### config.mk
export PLATFORM = ihp-sg13g2
export DESIGN_NAME = hv_ang_samp_ctrl
export DESIGN_NICKNAME = d
export VERILOG_FILES = /design/src/rtl/hv_ang_samp_ctrl.sv
export SDC_FILE = /design/constraint.sdc
export NUM_CORES = 1
export LEC_CHECK = 0
export BUFFER_PORTS_ARGS = -buffer_cell sg13g2_buf_2
export CELL_PAD_IN_SITES_DETAIL_PLACEMENT = 1
export CELL_PAD_IN_SITES_GLOBAL_PLACEMENT = 2
export CORE_MARGIN = 20
export CORE_UTILIZATION = 33
export CTS_BUF_LIST = sg13g2_buf_2 sg13g2_buf_4 sg13g2_buf_8
export DETAILED_ROUTE_END_ITERATION = 8
export PLACE_DENSITY = 0.86
export SETUP_SLACK_MARGIN = 0.2
export SYNTH_ARGS = -nofsm -noshare
export SYNTH_HDL_FRONTEND = slang
export SYNTH_SLANG_ARGS = --single-unit
### constraint.sdc
create_clock -name i_clk -period 0.99 [get_ports i_clk]
set_input_delay 0.198 -clock i_clk [delete_from_list [all_inputs] [get_ports i_clk]]
set_output_delay 0.198 -clock i_clk [all_outputs]
set_load 0.01 [all_outputs]
### src/rtl/hv_ang_samp_ctrl.sv
// Round-robin sequencer for the shared analog read-back path (cap trim VBN codes, dead-time count).
// Each grant selects one channel, waits out the settle window, captures, acks and leaves a guard cycle.
module hv_ang_samp_ctrl #(
  parameter int CLK_M = 48
) (
  input  logic       i_clk,
  input  logic       i_rst_n,
  input  logic       i_req_cap,
  input  logic       i_req_del,
  input  logic [3:0] i_off_vbn_read,
  input  logic [3:0] i_on_vbn_read,
  input  logic [5:0] i_cnt_del_read,
  output logic       o_sel_cap,
  output logic       o_sel_del,
  output logic       o_busy,
  output logic       o_ack_cap,
  output logic       o_ack_del,
  output logic [7:0] o_cap_trim_code_read,
  output logic [5:0] o_cnt_del_read
);

  localparam int SAMP_CYC_NUM = (2001 * CLK_M + 999) / 1000;
  localparam int CNT_W        = $clog2(SAMP_CYC_NUM + 1);
  localparam logic [CNT_W-1:0] CNT_LAST = CNT_W'(SAMP_CYC_NUM - 1);

  typedef enum logic [1:0] {
    ST_IDLE    = 2'd0,
    ST_SETTLE  = 2'd1,
    ST_CAPTURE = 2'd2,
    ST_GUARD   = 2'd3
  } state_t;

  state_t           state_reg, state_next;
  logic [CNT_W-1:0] cnt_reg, cnt_next;
  logic             last_del_reg, last_del_next;
  logic             sel_cap_reg, sel_cap_next;
  logic             sel_del_reg, sel_del_next;
  logic             busy_reg, busy_next;
  logic             ack_cap_reg, ack_cap_next;
  logic             ack_del_reg, ack_del_next;
  logic [7:0]       cap_data_reg, cap_data_next;
  logic [5:0]       del_data_reg, del_data_next;
  logic             granted_req;
  logic             sel_active;

  // last_del_reg doubles as the identity of the channel currently being served.
  assign granted_req = last_del_reg ? i_req_del : i_req_cap;

  always_comb begin
    state_next    = state_reg;
    cnt_next      = cnt_reg;
    last_del_next = last_del_reg;
    cap_data_next = cap_data_reg;
    del_data_next = del_data_reg;
    ack_cap_next  = 1'b0;
    ack_del_next  = 1'b0;

    case (state_reg)
      ST_IDLE: begin
        if (i_req_cap || i_req_del) begin
          state_next    = ST_SETTLE;
          cnt_next      = '0;
          // DEL wins only if CAP is absent or CAP was served last.
          last_del_next = i_req_del && (!i_req_cap || !last_del_reg);
        end
      end
      ST_SETTLE: begin
        if (!granted_req) begin
          state_next = ST_GUARD;
        end else if (cnt_reg == CNT_LAST) begin
          state_next = ST_CAPTURE;
        end else begin
          cnt_next = cnt_reg + CNT_W'(1);
        end
      end
      ST_CAPTURE: begin
        state_next = ST_GUARD;
        if (granted_req) begin
          if (last_del_reg) begin
            ack_del_next  = 1'b1;
            del_data_next = i_cnt_del_read;
          end else begin
            ack_cap_next  = 1'b1;
            cap_data_next = {i_off_vbn_read, i_on_vbn_read};
          end
        end
      end
      ST_GUARD: begin
        state_next = ST_IDLE;
      end
      default: begin
        state_next = ST_IDLE;
      end
    endcase

    // Outputs are registered from the next state so they line up with the state they describe.
    sel_active   = (state_next == ST_SETTLE) || (state_next == ST_CAPTURE);
    sel_cap_next = sel_active && !last_del_next;
    sel_del_next = sel_active && last_del_next;
    busy_next    = (state_next != ST_IDLE);
  end

  always_ff @(posedge i_clk) begin
    if (!i_rst_n) begin
      state_reg    <= ST_IDLE;
      cnt_reg      <= '0;
      last_del_reg <= 1'b1;
      sel_cap_reg  <= 1'b0;
      sel_del_reg  <= 1'b0;
      busy_reg     <= 1'b0;
      ack_cap_reg  <= 1'b0;
      ack_del_reg  <= 1'b0;
      cap_data_reg <= '0;
      del_data_reg <= '0;
    end else begin
      state_reg    <= state_next;
      cnt_reg      <= cnt_next;
      last_del_reg <= last_del_next;
      sel_cap_reg  <= sel_cap_next;
      sel_del_reg  <= sel_del_next;
      busy_reg     <= busy_next;
      ack_cap_reg  <= ack_cap_next;
      ack_del_reg  <= ack_del_next;
      cap_data_reg <= cap_data_next;
      del_data_reg <= del_data_next;
    end
  end

  assign o_sel_cap            = sel_cap_reg;
  assign o_sel_del            = sel_del_reg;
  assign o_busy               = busy_reg;
  assign o_ack_cap            = ack_cap_reg;
  assign o_ack_del            = ack_del_reg;
  assign o_cap_trim_code_read = cap_data_reg;
  assign o_cnt_del_read       = del_data_reg;

endmodule
* Word-level counts from Yosys, hierarchy flattened
Index checks and enable logic that the tools add are counted.
Word-level totals: register bits after elaboration 29, bits in latches 0, memory bits (writable) 0, bits in read-only memories 0, bits of input ports 18, output and inout port bits 19, logic and storage cells 50, memories 0
Cells by class: add/sub/neg operators 1, multipliers 0, divide/modulo/power cells 0, order comparisons 0, equal/unequal tests 9, shifts and indexed selects 0, muxes and demuxes 13, bitwise logic cells 1, reduce and logical (&&, ||, !) cells 16
Operators by type and width (number):
- 2-to-1 mux 7 bit | 3
- case mux 7 bit (2 select lines) | 1
- AND reduction 3 bit | 3
- case mux 2 bit (4 select lines) | 1
- adder 7 x 1 -> 7 bit, second input constant | 1
- == test 7 bit, second input constant | 1
- == test 2 bit, second input constant | 3
- 2-to-1 mux 2 bit | 3
- != test 2 bit, second input constant | 3
- 2-to-1 mux 1 bit | 5
- == test 2 x 1 -> 1 bit, second input constant | 2
- AND reduction 4 bit | 1
- nonzero test 2 bit | 2
- logical AND 1 bit | 3
- logical NOT 1 bit | 3
- logical OR 1 bit | 3
- logical NOT 2 bit | 1
- inverter 1 bit | 1

* Logic depth before layout (Yosys ltp)
Gate-level depths: netlist (run 1).
word-level depth 7, mapped depth 6, mapped depth without buffers 5

* Least setup slack after synthesis (run 1)
No wires, ideal clock.
path kind register to register, from register state_reg[0], to register cap_data_reg[2], in the netlist o_cap_trim_code_read[2], library setup time 117 ps, arrival 853 ps, data required time 873 ps, setup slack 20 ps, stages on the path, launching flop included 6, buffers on the path 0, clock period less this slack 970 ps, cells stage by stage dfrbpq_1 > inv_2 > nand2_2 > nor3_2 > mux2_1 > and2_1
On the way: cells in the longest elaborated chain, start to end 2
Ends and longest elaborated chain:
- start: declaration | RTL line 33 | state_t state_reg, state_next;
- start signal: assignment | RTL line 116 | state_reg <= state_next;
- == test 2 bit | RTL line 58 | case (state_reg)
- AND reduction 3 bit (no source line)
- end signal: assignment | RTL line 124 | cap_data_reg <= cap_data_next;
- end: declaration | RTL line 41 | logic [7:0] cap_data_reg, cap_data_next;
Every way passes these cells. A chain may end at the register's enable or synchronous reset.

* Final worst setup path (run 1)
from register cnt_reg[1], to register cnt_reg[6]
On the way: cells in the longest elaborated chain, start to end 4, elaborated cells on any way between the ends 7, classes of those cells add/sub: 1; eq/ne: 2; mux: 3; reduce/logical: 1
Ends and longest elaborated chain:
- start: declaration | RTL line 34 | logic [CNT_W-1:0] cnt_reg, cnt_next;
- start signal: assignment | RTL line 117 | cnt_reg <= cnt_next;
- adder 7 x 1 -> 7 bit | RTL line 73 | cnt_next = cnt_reg + CNT_W'(1);
- 2-to-1 mux 7 bit | RTL line 70 | end else if (cnt_reg == CNT_LAST) begin
- 2-to-1 mux 7 bit | RTL line 68 | if (!granted_req) begin
- case mux 7 bit (2 select lines) | RTL line 58
Several ways; a longest one is shown, not always the timed one. The select of a mux whose other input is x is not followed.

==> summary.txt, run 1 <==
Synth
  • Average size of a mapped cell: 18.7 um^2
  • Cells after Synth: between 100 and 150
  • Area leader, netlist: dfrbpq_1
  • Xor and xnor area share after synthesis: 0%
  • Synthesized cell area: approximately 2600 um^2
  • Synthesis Warnings: 1
  • Synth top area share: around 56%
  • Register area share after synthesis: 55.5%
  • Compound-Gate Fraction of Synth Area: 8.01%
  • Top_reg_cell synth: dfrbpq_1
  • Synth Register Bits: 29
  • Post-synthesis mux area share: 11.3%
  • Yosys cell types: 29
  • Ranking of synthesized cells by area: dfrbpq_1, mux2_1, and2_1
  • Simple-gate area share of the yosys netlist: about 22%
  • Largest family of logic cells by synthesized area: simple AND/OR/NAND/NOR gates

Floorplanning
  • Core ar.: 7300 um^2
  • Die width: between 100 and 150 um
  • Starting density of the core: between 30% and 40%
  • DIE HEIGHT: 128 um
  • Std-Cell Rows: 22
  • Tap cells: 0
  • Die Area: about 16,000 um^2
  • Top Ports: 37

Routing
  • Via count: 1,242
  • WL/cell: ~23 um
  • Highest routed layer: Metal4
  • Antenna viol nets, final: 0
  • Final WL: 5570 um
  • DRC violations left: 0
  • Routed Metal2 length: 3430 um
  • 1st-iter DRT viols: 77
  • Vias per cell: 5.03
  • WL Metal4: 61 um
  • DR pass1 iterations: 4
  • Metal3 WL: 2080 um

STA
  • Relative slew slack: 93.1%
  • TNS Setup: 0 ns
  • Clock Skew: 0.00665 ns
  • WHS: 0.176 ns
  • Final hold viol count: 0
  • Max-fanout violation count: 0
  • Worst Tran Pin Value: 0.172 ns
  • Fin crit share: 98.7%
  • RSZ-0062 raised after global routing: true
  • Final-report max-slew violation count: 0
  • Final setup viols: 0
  • Post-layout min period: roughly 0.98 ns
  • Achievable frequency: between 1000 and 1500 MHz

Outcome
  • Status: complete, no violations

CTS
  • H-tree depth: 3
  • Cts bufs inserted: 9
  • Root Driver: buf_4
  • Sink Count: 29
  • Worst-path clk slew: 0.04 ns
  • Clock Tree Buf Depth: 2
  • CTS tree: built
  • Clock Latency Late Sink: 0.22 ns

Place
  • Port buffer count: 36
  • DP Area: 3210 um^2
  • Placed insts: 215
  • Placer congestion estimate: 0.453
  • Final HPWL DP: 4210 um

Worst setup path
  • CP max FO: 5
  • CP required: 1.09 ns
  • WP data arrival: between 1 and 1.5 ns
  • Crit end category: register
  • Setup crit start kind: register
  • Reg2Reg Setup Slack: roughly 0.013 ns
  • Crit Path Category: register to register

Finish
  • Cell area after layout: 3600 um^2
  • Max FFs per register: 8
  • Share of cells above drive strength 1: 32.4%
  • Final #Nets: 260
  • # fillers: a little over 500
  • Final cell count without fillers: 247
  • Synthesis-to-layout area growth: 40.7%
  • N_diodes: 0

Worst hold path
  • Hold WC Path Type: input pin to register

Global route
  • Initial antenna violation count: 0
  • GRT overflow: 0
  • Total GRT Usage: 4.85%
  • Largest net degree at the start of global routing: 9
  • First-pass GRT wire length: between 8000 and 9000 um
  • Number of global-route vias before repair: 1,333

Power and ir drop
  • VDD IR max: 0.00371 V
  • Pwr per Cell Area: 727 nW/um^2
  • Pleak: 227 nW
  • Pwr Total: about 2.6 mW

Run
  • Max Cap Violations: 0
## layout make-up
class | instances | area, um^2 | area share (%)
Inverter | 4 | 36.3 | 1.01
Sequential cell | 29 | 1430 | 39.8
Clock inverter | 3 | 16.3 | 0.454
Clock buffer | 13 | 167 | 4.64
Multi-Input combinational cell | 98 | 1100 | 30.5
Tie cell | 29 | 210 | 5.85
Timing Repair Buffer | 71 | 639 | 17.7
## metrics by stage
step,worst slack (ns),util [%]
2_1_floorplan,0.0388,-
3_3_place_gp,-0.0368,44.0
3_5_place_dp,-0.0274,44.0
4_1_cts,0.00416,48.0
5_1_grt,-0.0666,49.3
6_report,0.0133,49.3
## synth_stat cells, types with 2 or more instances
library cell and instances:
o21ai_1 14, nand3_1 4, nand4_1 3, mux2_1 16
inv_1 3, nor2_1 10, nor4_1 2, nor2b_1 6
a21oi_1 7, or2_1 2, nand2_2 2, nand2_1 2
and2_1 16, dfrbpq_1 29, buf_1 3, nor3_1 5
## critical path: stages (launching register included)
cell and delay [ns]:
dfrbpq_2 0.19, buf_2 0.10, and4_1 0.20, and2_2 0.14, a21oi_1 0.07, o21ai_1 0.09, o21ai_1 0.06
## kinds of logic after synthesis
| family | Yosys count |
|---|---|
| AOI/OAI and AO/OA | 22 |
| buffers and inverters | 9 |
| DFF | 29 |
| muxes | 16 |
| other | 1 |
| and+or+nand+nor | 60 |
## metal layers
layer / track usage, % / vias to the layer above
Metal1: - / 681
Metal2: 13.5 / 548
Metal3: 6.77 / 13
Metal4: 0 / 0
Metal5: 0 / -
## placed cells by master (no fill, tap or decap), drive strengths merged
cell type  count
a21oi          8
and2          16
and3           1
and4           1
buf           84
dfrbpq        29
inv            7
mux2          16
nand2          4
nand2b         1
nand3          4
nand3b         1
nand4          3
nor2          11
nor2b          7
nor3           6
nor4           2
o21ai         14
or2            2
or4            1
tiehi         29
## where the power goes
group          total [mW]  switching [mW]  internal, mW
Sequential           1.64          0.0176          1.63
Combinational       0.255           0.130         0.124
Clock               0.718           0.300         0.417
Total                2.62           0.448          2.17
## what timing repair did
item	in CTS	in global routing
setup buffers	11	5
gates resized for setup	8	12
endpoints found under the setup margin	23	26
hold buffers	0	0
pin swaps	6	6
## worst paths after layout
check,to,startpoint,cells past startpoint
setup / recovery,cnt_reg[6],cnt_reg[1],6
hold / removal,state_reg[1],i_rst_n,2
setup reg to reg,cnt_reg[6],cnt_reg[1],6
hold reg to reg,cnt_reg[6],cnt_reg[6],1
Power figures use the tool's default switching activity.
==> run 2, diff against run 1 <==
Settings changed: BUFFER_PORTS_ARGS -buffer_cell sg13g2_buf_2 to default, CORE_UTILIZATION 33 to 35, DONT_BUFFER_PORTS from default to 1, PLACE_DENSITY 0.86 to 0.81.
==> run 2 against run 1 <==
  * Clock power fell by 4.3%
  * Critical endpoint unchanged
  * Critical path type unchanged
  * Sequential power about the same
  * Non-clock buffer count is 39 lower
  * First-iteration DRC count is 25% lower
  * Via count fell by 7.6%
  * Critical path depth unchanged
  * Largest cell class unchanged
  * Worst hold slack worse by 0.13 ns
  * Sequential share of layout area increased by 4.7 points
==> summary.txt, run 2 (synthesized netlist as in run 1, its figures left out) <==
Global route
  • Initial antenna violation count: 0 (unchanged)
  • Number of global-route vias before repair: 1,189 (was 1,333)
  • Largest net degree at the start of global routing: 24 (was 9)
  • GRT overflow: 0 (unchanged)
  • First-pass GRT wire length: 8180 um (was 8610 um)
  • Total GRT Usage: 4.86% (was 4.85%)

CTS
  • Clock Latency Late Sink: 0.22 ns (about the same)
  • H-tree depth: 3 (unchanged)
  • Cts bufs inserted: 9 (unchanged)
  • Sink Count: 29 (unchanged)
  • Clock Tree Buf Depth: 2 (unchanged)
  • CTS tree: built (unchanged)
  • Worst-path clk slew: 0.04 ns (about the same)
  • Root Driver: buf_4 (unchanged)

Worst setup path
  • Crit Path Category: register to register (unchanged)
  • Crit end category: register (unchanged)
  • Worst reg2reg startpoint: cnt_reg[3] (was cnt_reg[1])
  • Setup crit start: cnt_reg[3] (was cnt_reg[1])
  • CP required: 1.09 ns (about the same)
  • Setup crit start kind: register (unchanged)
  • Reg2Reg Setup Slack: 0.001 ns (was 0.01 ns)
  • CP max FO: 4 (was 5)
  • WP data arrival: 1.08 ns (about the same)

Place
  • Placed insts: 171 (was 215)
  • DP Area: 2830 um^2 (was 3210 um^2)
  • Placer congestion estimate: 0.495 (was 0.453)
  • Final HPWL DP: 3770 um (was 4210 um)
  • Port buffer count: 0 (was 36)

Power and ir drop
  • Seq pwr share: 64.9% (was 62.8%)
  • Pwr Total: 2.54 mW (was 2.62 mW)
  • Comb pwr share: 8.1% (was 9.7%)
  • Pleak: 213 nW (was 227 nW)
  • VDD IR max: 0.00395 V (was 0.00371 V)
  • Switching Fraction: 17.2% (was 17.1%)
  • Pwr per Cell Area: 789 nW/um^2 (was 727 nW/um^2)
  • Switch Pwr: 436 uW (was 448 uW)
  • P_int: 2.10 mW (was 2.17 mW)
  • Clock share of power: 27.0% (was 27.5%)

Outcome
  • Status: complete, no violations (unchanged)

STA
  • Final-report max-slew violation count: 0 (unchanged)
  • Achievable frequency: 1010 MHz (was 1020 MHz)
  • RSZ-0062 raised after global routing: true (unchanged)
  • Post-layout min period: 0.989 ns (was 0.977 ns)
  • Relative slew slack: 93.9% (was 93.1%)
  • Max-fanout violation count: 0 (unchanged)
  • Final hold viol count: 0 (unchanged)
  • WHS: 0.0473 ns (was 0.176 ns)
  • Fin crit share: 99.9% (was 98.7%)
  • Final setup viols: 0 (unchanged)
  • Worst Tran Pin Value: 0.152 ns (was 0.172 ns)
  • Clock Skew: 0.00387 ns (was 0.00665 ns)

Floorplanning
  • Top Ports: 37 (unchanged)
  • Std-Cell Rows: 21 (was 22)
  • Die width: 125 um (was 128 um)
  • Tap cells: 0 (unchanged)
  • Core ar.: 6740 um^2 (was 7300 um^2)
  • Starting density of the core: 37.9% (was 35.0%)
  • DIE HEIGHT: 125 um (was 128 um)
  • Die Area: 15,700 um^2 (was 16,400 um^2)

Routing
  • Routed Metal2 length: 3050 um (was 3430 um)
  • WL/cell: 25.5 um (was 22.6 um)
  • Final WL: 5260 um (was 5570 um)
  • 1st-iter DRT viols: 58 (was 77)
  • DRC violations left: 0 (unchanged)
  • WL Metal4: 41 um (was 61 um)
  • Antenna viol nets, final: 0 (unchanged)
  • Vias per cell: 5.57 (was 5.03)
  • Via count: 1,148 (was 1,242)
  • DR pass1 iterations: 4 (unchanged)
  • Metal3 WL: 2170 um (was 2080 um)

Finish
  • Cell area after layout: 3220 um^2 (was 3600 um^2)
  • Final cell count without fillers: 206 (was 247)
  • Max FFs per register: 8 (unchanged)
  • Final Core Density: 47.8% (was 49.3%)
  • Synthesis-to-layout area growth: 25.9% (was 40.7%)
  • Final #Nets: 221 (was 260)
  • Most frequent cells in the layout: tiehi, buf_1, dfrbpq_1, mux2_1, and2_1 (was buf_2, tiehi, buf_1, dfrbpq_1)
  • N_diodes: 0 (unchanged)
  • Commonest non-fill, non-tap cell in the layout: tiehi (was buf_2)
  • Share of cells above drive strength 1: 19.4% (was 32.4%)

Worst hold path
  • Hold WC Path Type: input pin to register (unchanged)
  • Hold Path Origin: i_rst_n (unchanged)

Run
  • Max Cap Violations: 0 (unchanged)
==> run 2: power groups by stage <==
stage,logic (mW),clock network [mW],registers [mW]
2_1_floorplan,0.116,0,1.66
3_3_place_gp,0.134,0,1.67
3_5_place_dp,0.138,0,1.67
4_1_cts,0.167,0.708,1.65
5_1_grt,0.228,0.758,1.65
6_report,0.206,0.687,1.65
==> run 2: layout make-up <==
| class | instances | area, um^2 |
|---|---|---|
| fillers | 466 | 3520 |
| multi-input cells | 98 | 1080 |
| flip-flops and latches | 29 | 1430 |
| clock inverters | 3 | 16.3 |
| inverters | 4 | 32.7 |
| tie cells | 29 | 210 |
| clock buffers | 11 | 149 |
| repair buffers | 32 | 298 |
==> run 2: final timing paths <==
path / endpoint / cells past startpoint
worst min-delay path: last_del_reg / 1
worst max-delay path: cnt_reg[6] / 6
worst min register to register: cnt_reg[6] / 1
worst max register to register: cnt_reg[6] / 6
==> run 2: routing by layer <==
metal / vias to the layer above / part of all wire [%] / track usage (%)
Metal5: - / 0 / 0
Metal4: 0 / 0.78 / 0
Metal3: 10 / 41 / 7.23
Metal2: 528 / 58 / 12.9
Metal1: 610 / - / -
==> run 2: repair_timing <==
action,CTS,global route
hold buffers,0,0
endpoints found under the hold margin,0,0
endpoints found under the setup margin,23,24
setup buffers,14,7
resized for setup,10,8
pin swaps,21,11
==> run 2: worst max-delay path, cell delays in order, from the launching register on <==
cell	delay, ns
dfrbpq_2	0.20
or4_1	0.22
or2_1	0.12
a21oi_2	0.11
buf_2	0.11
o21ai_1	0.07
o21ai_1	0.04
==> run 2: stage by stage <==
stage          setup slack [ns]  TNS (ns)
6_report                0.00113         0
3_5_place_dp            -0.0125   -0.0230
5_1_grt                 -0.0603    -0.334
4_1_cts                  0.0298         0
3_3_place_gp             0.0138         0
2_1_floorplan            0.0388         0
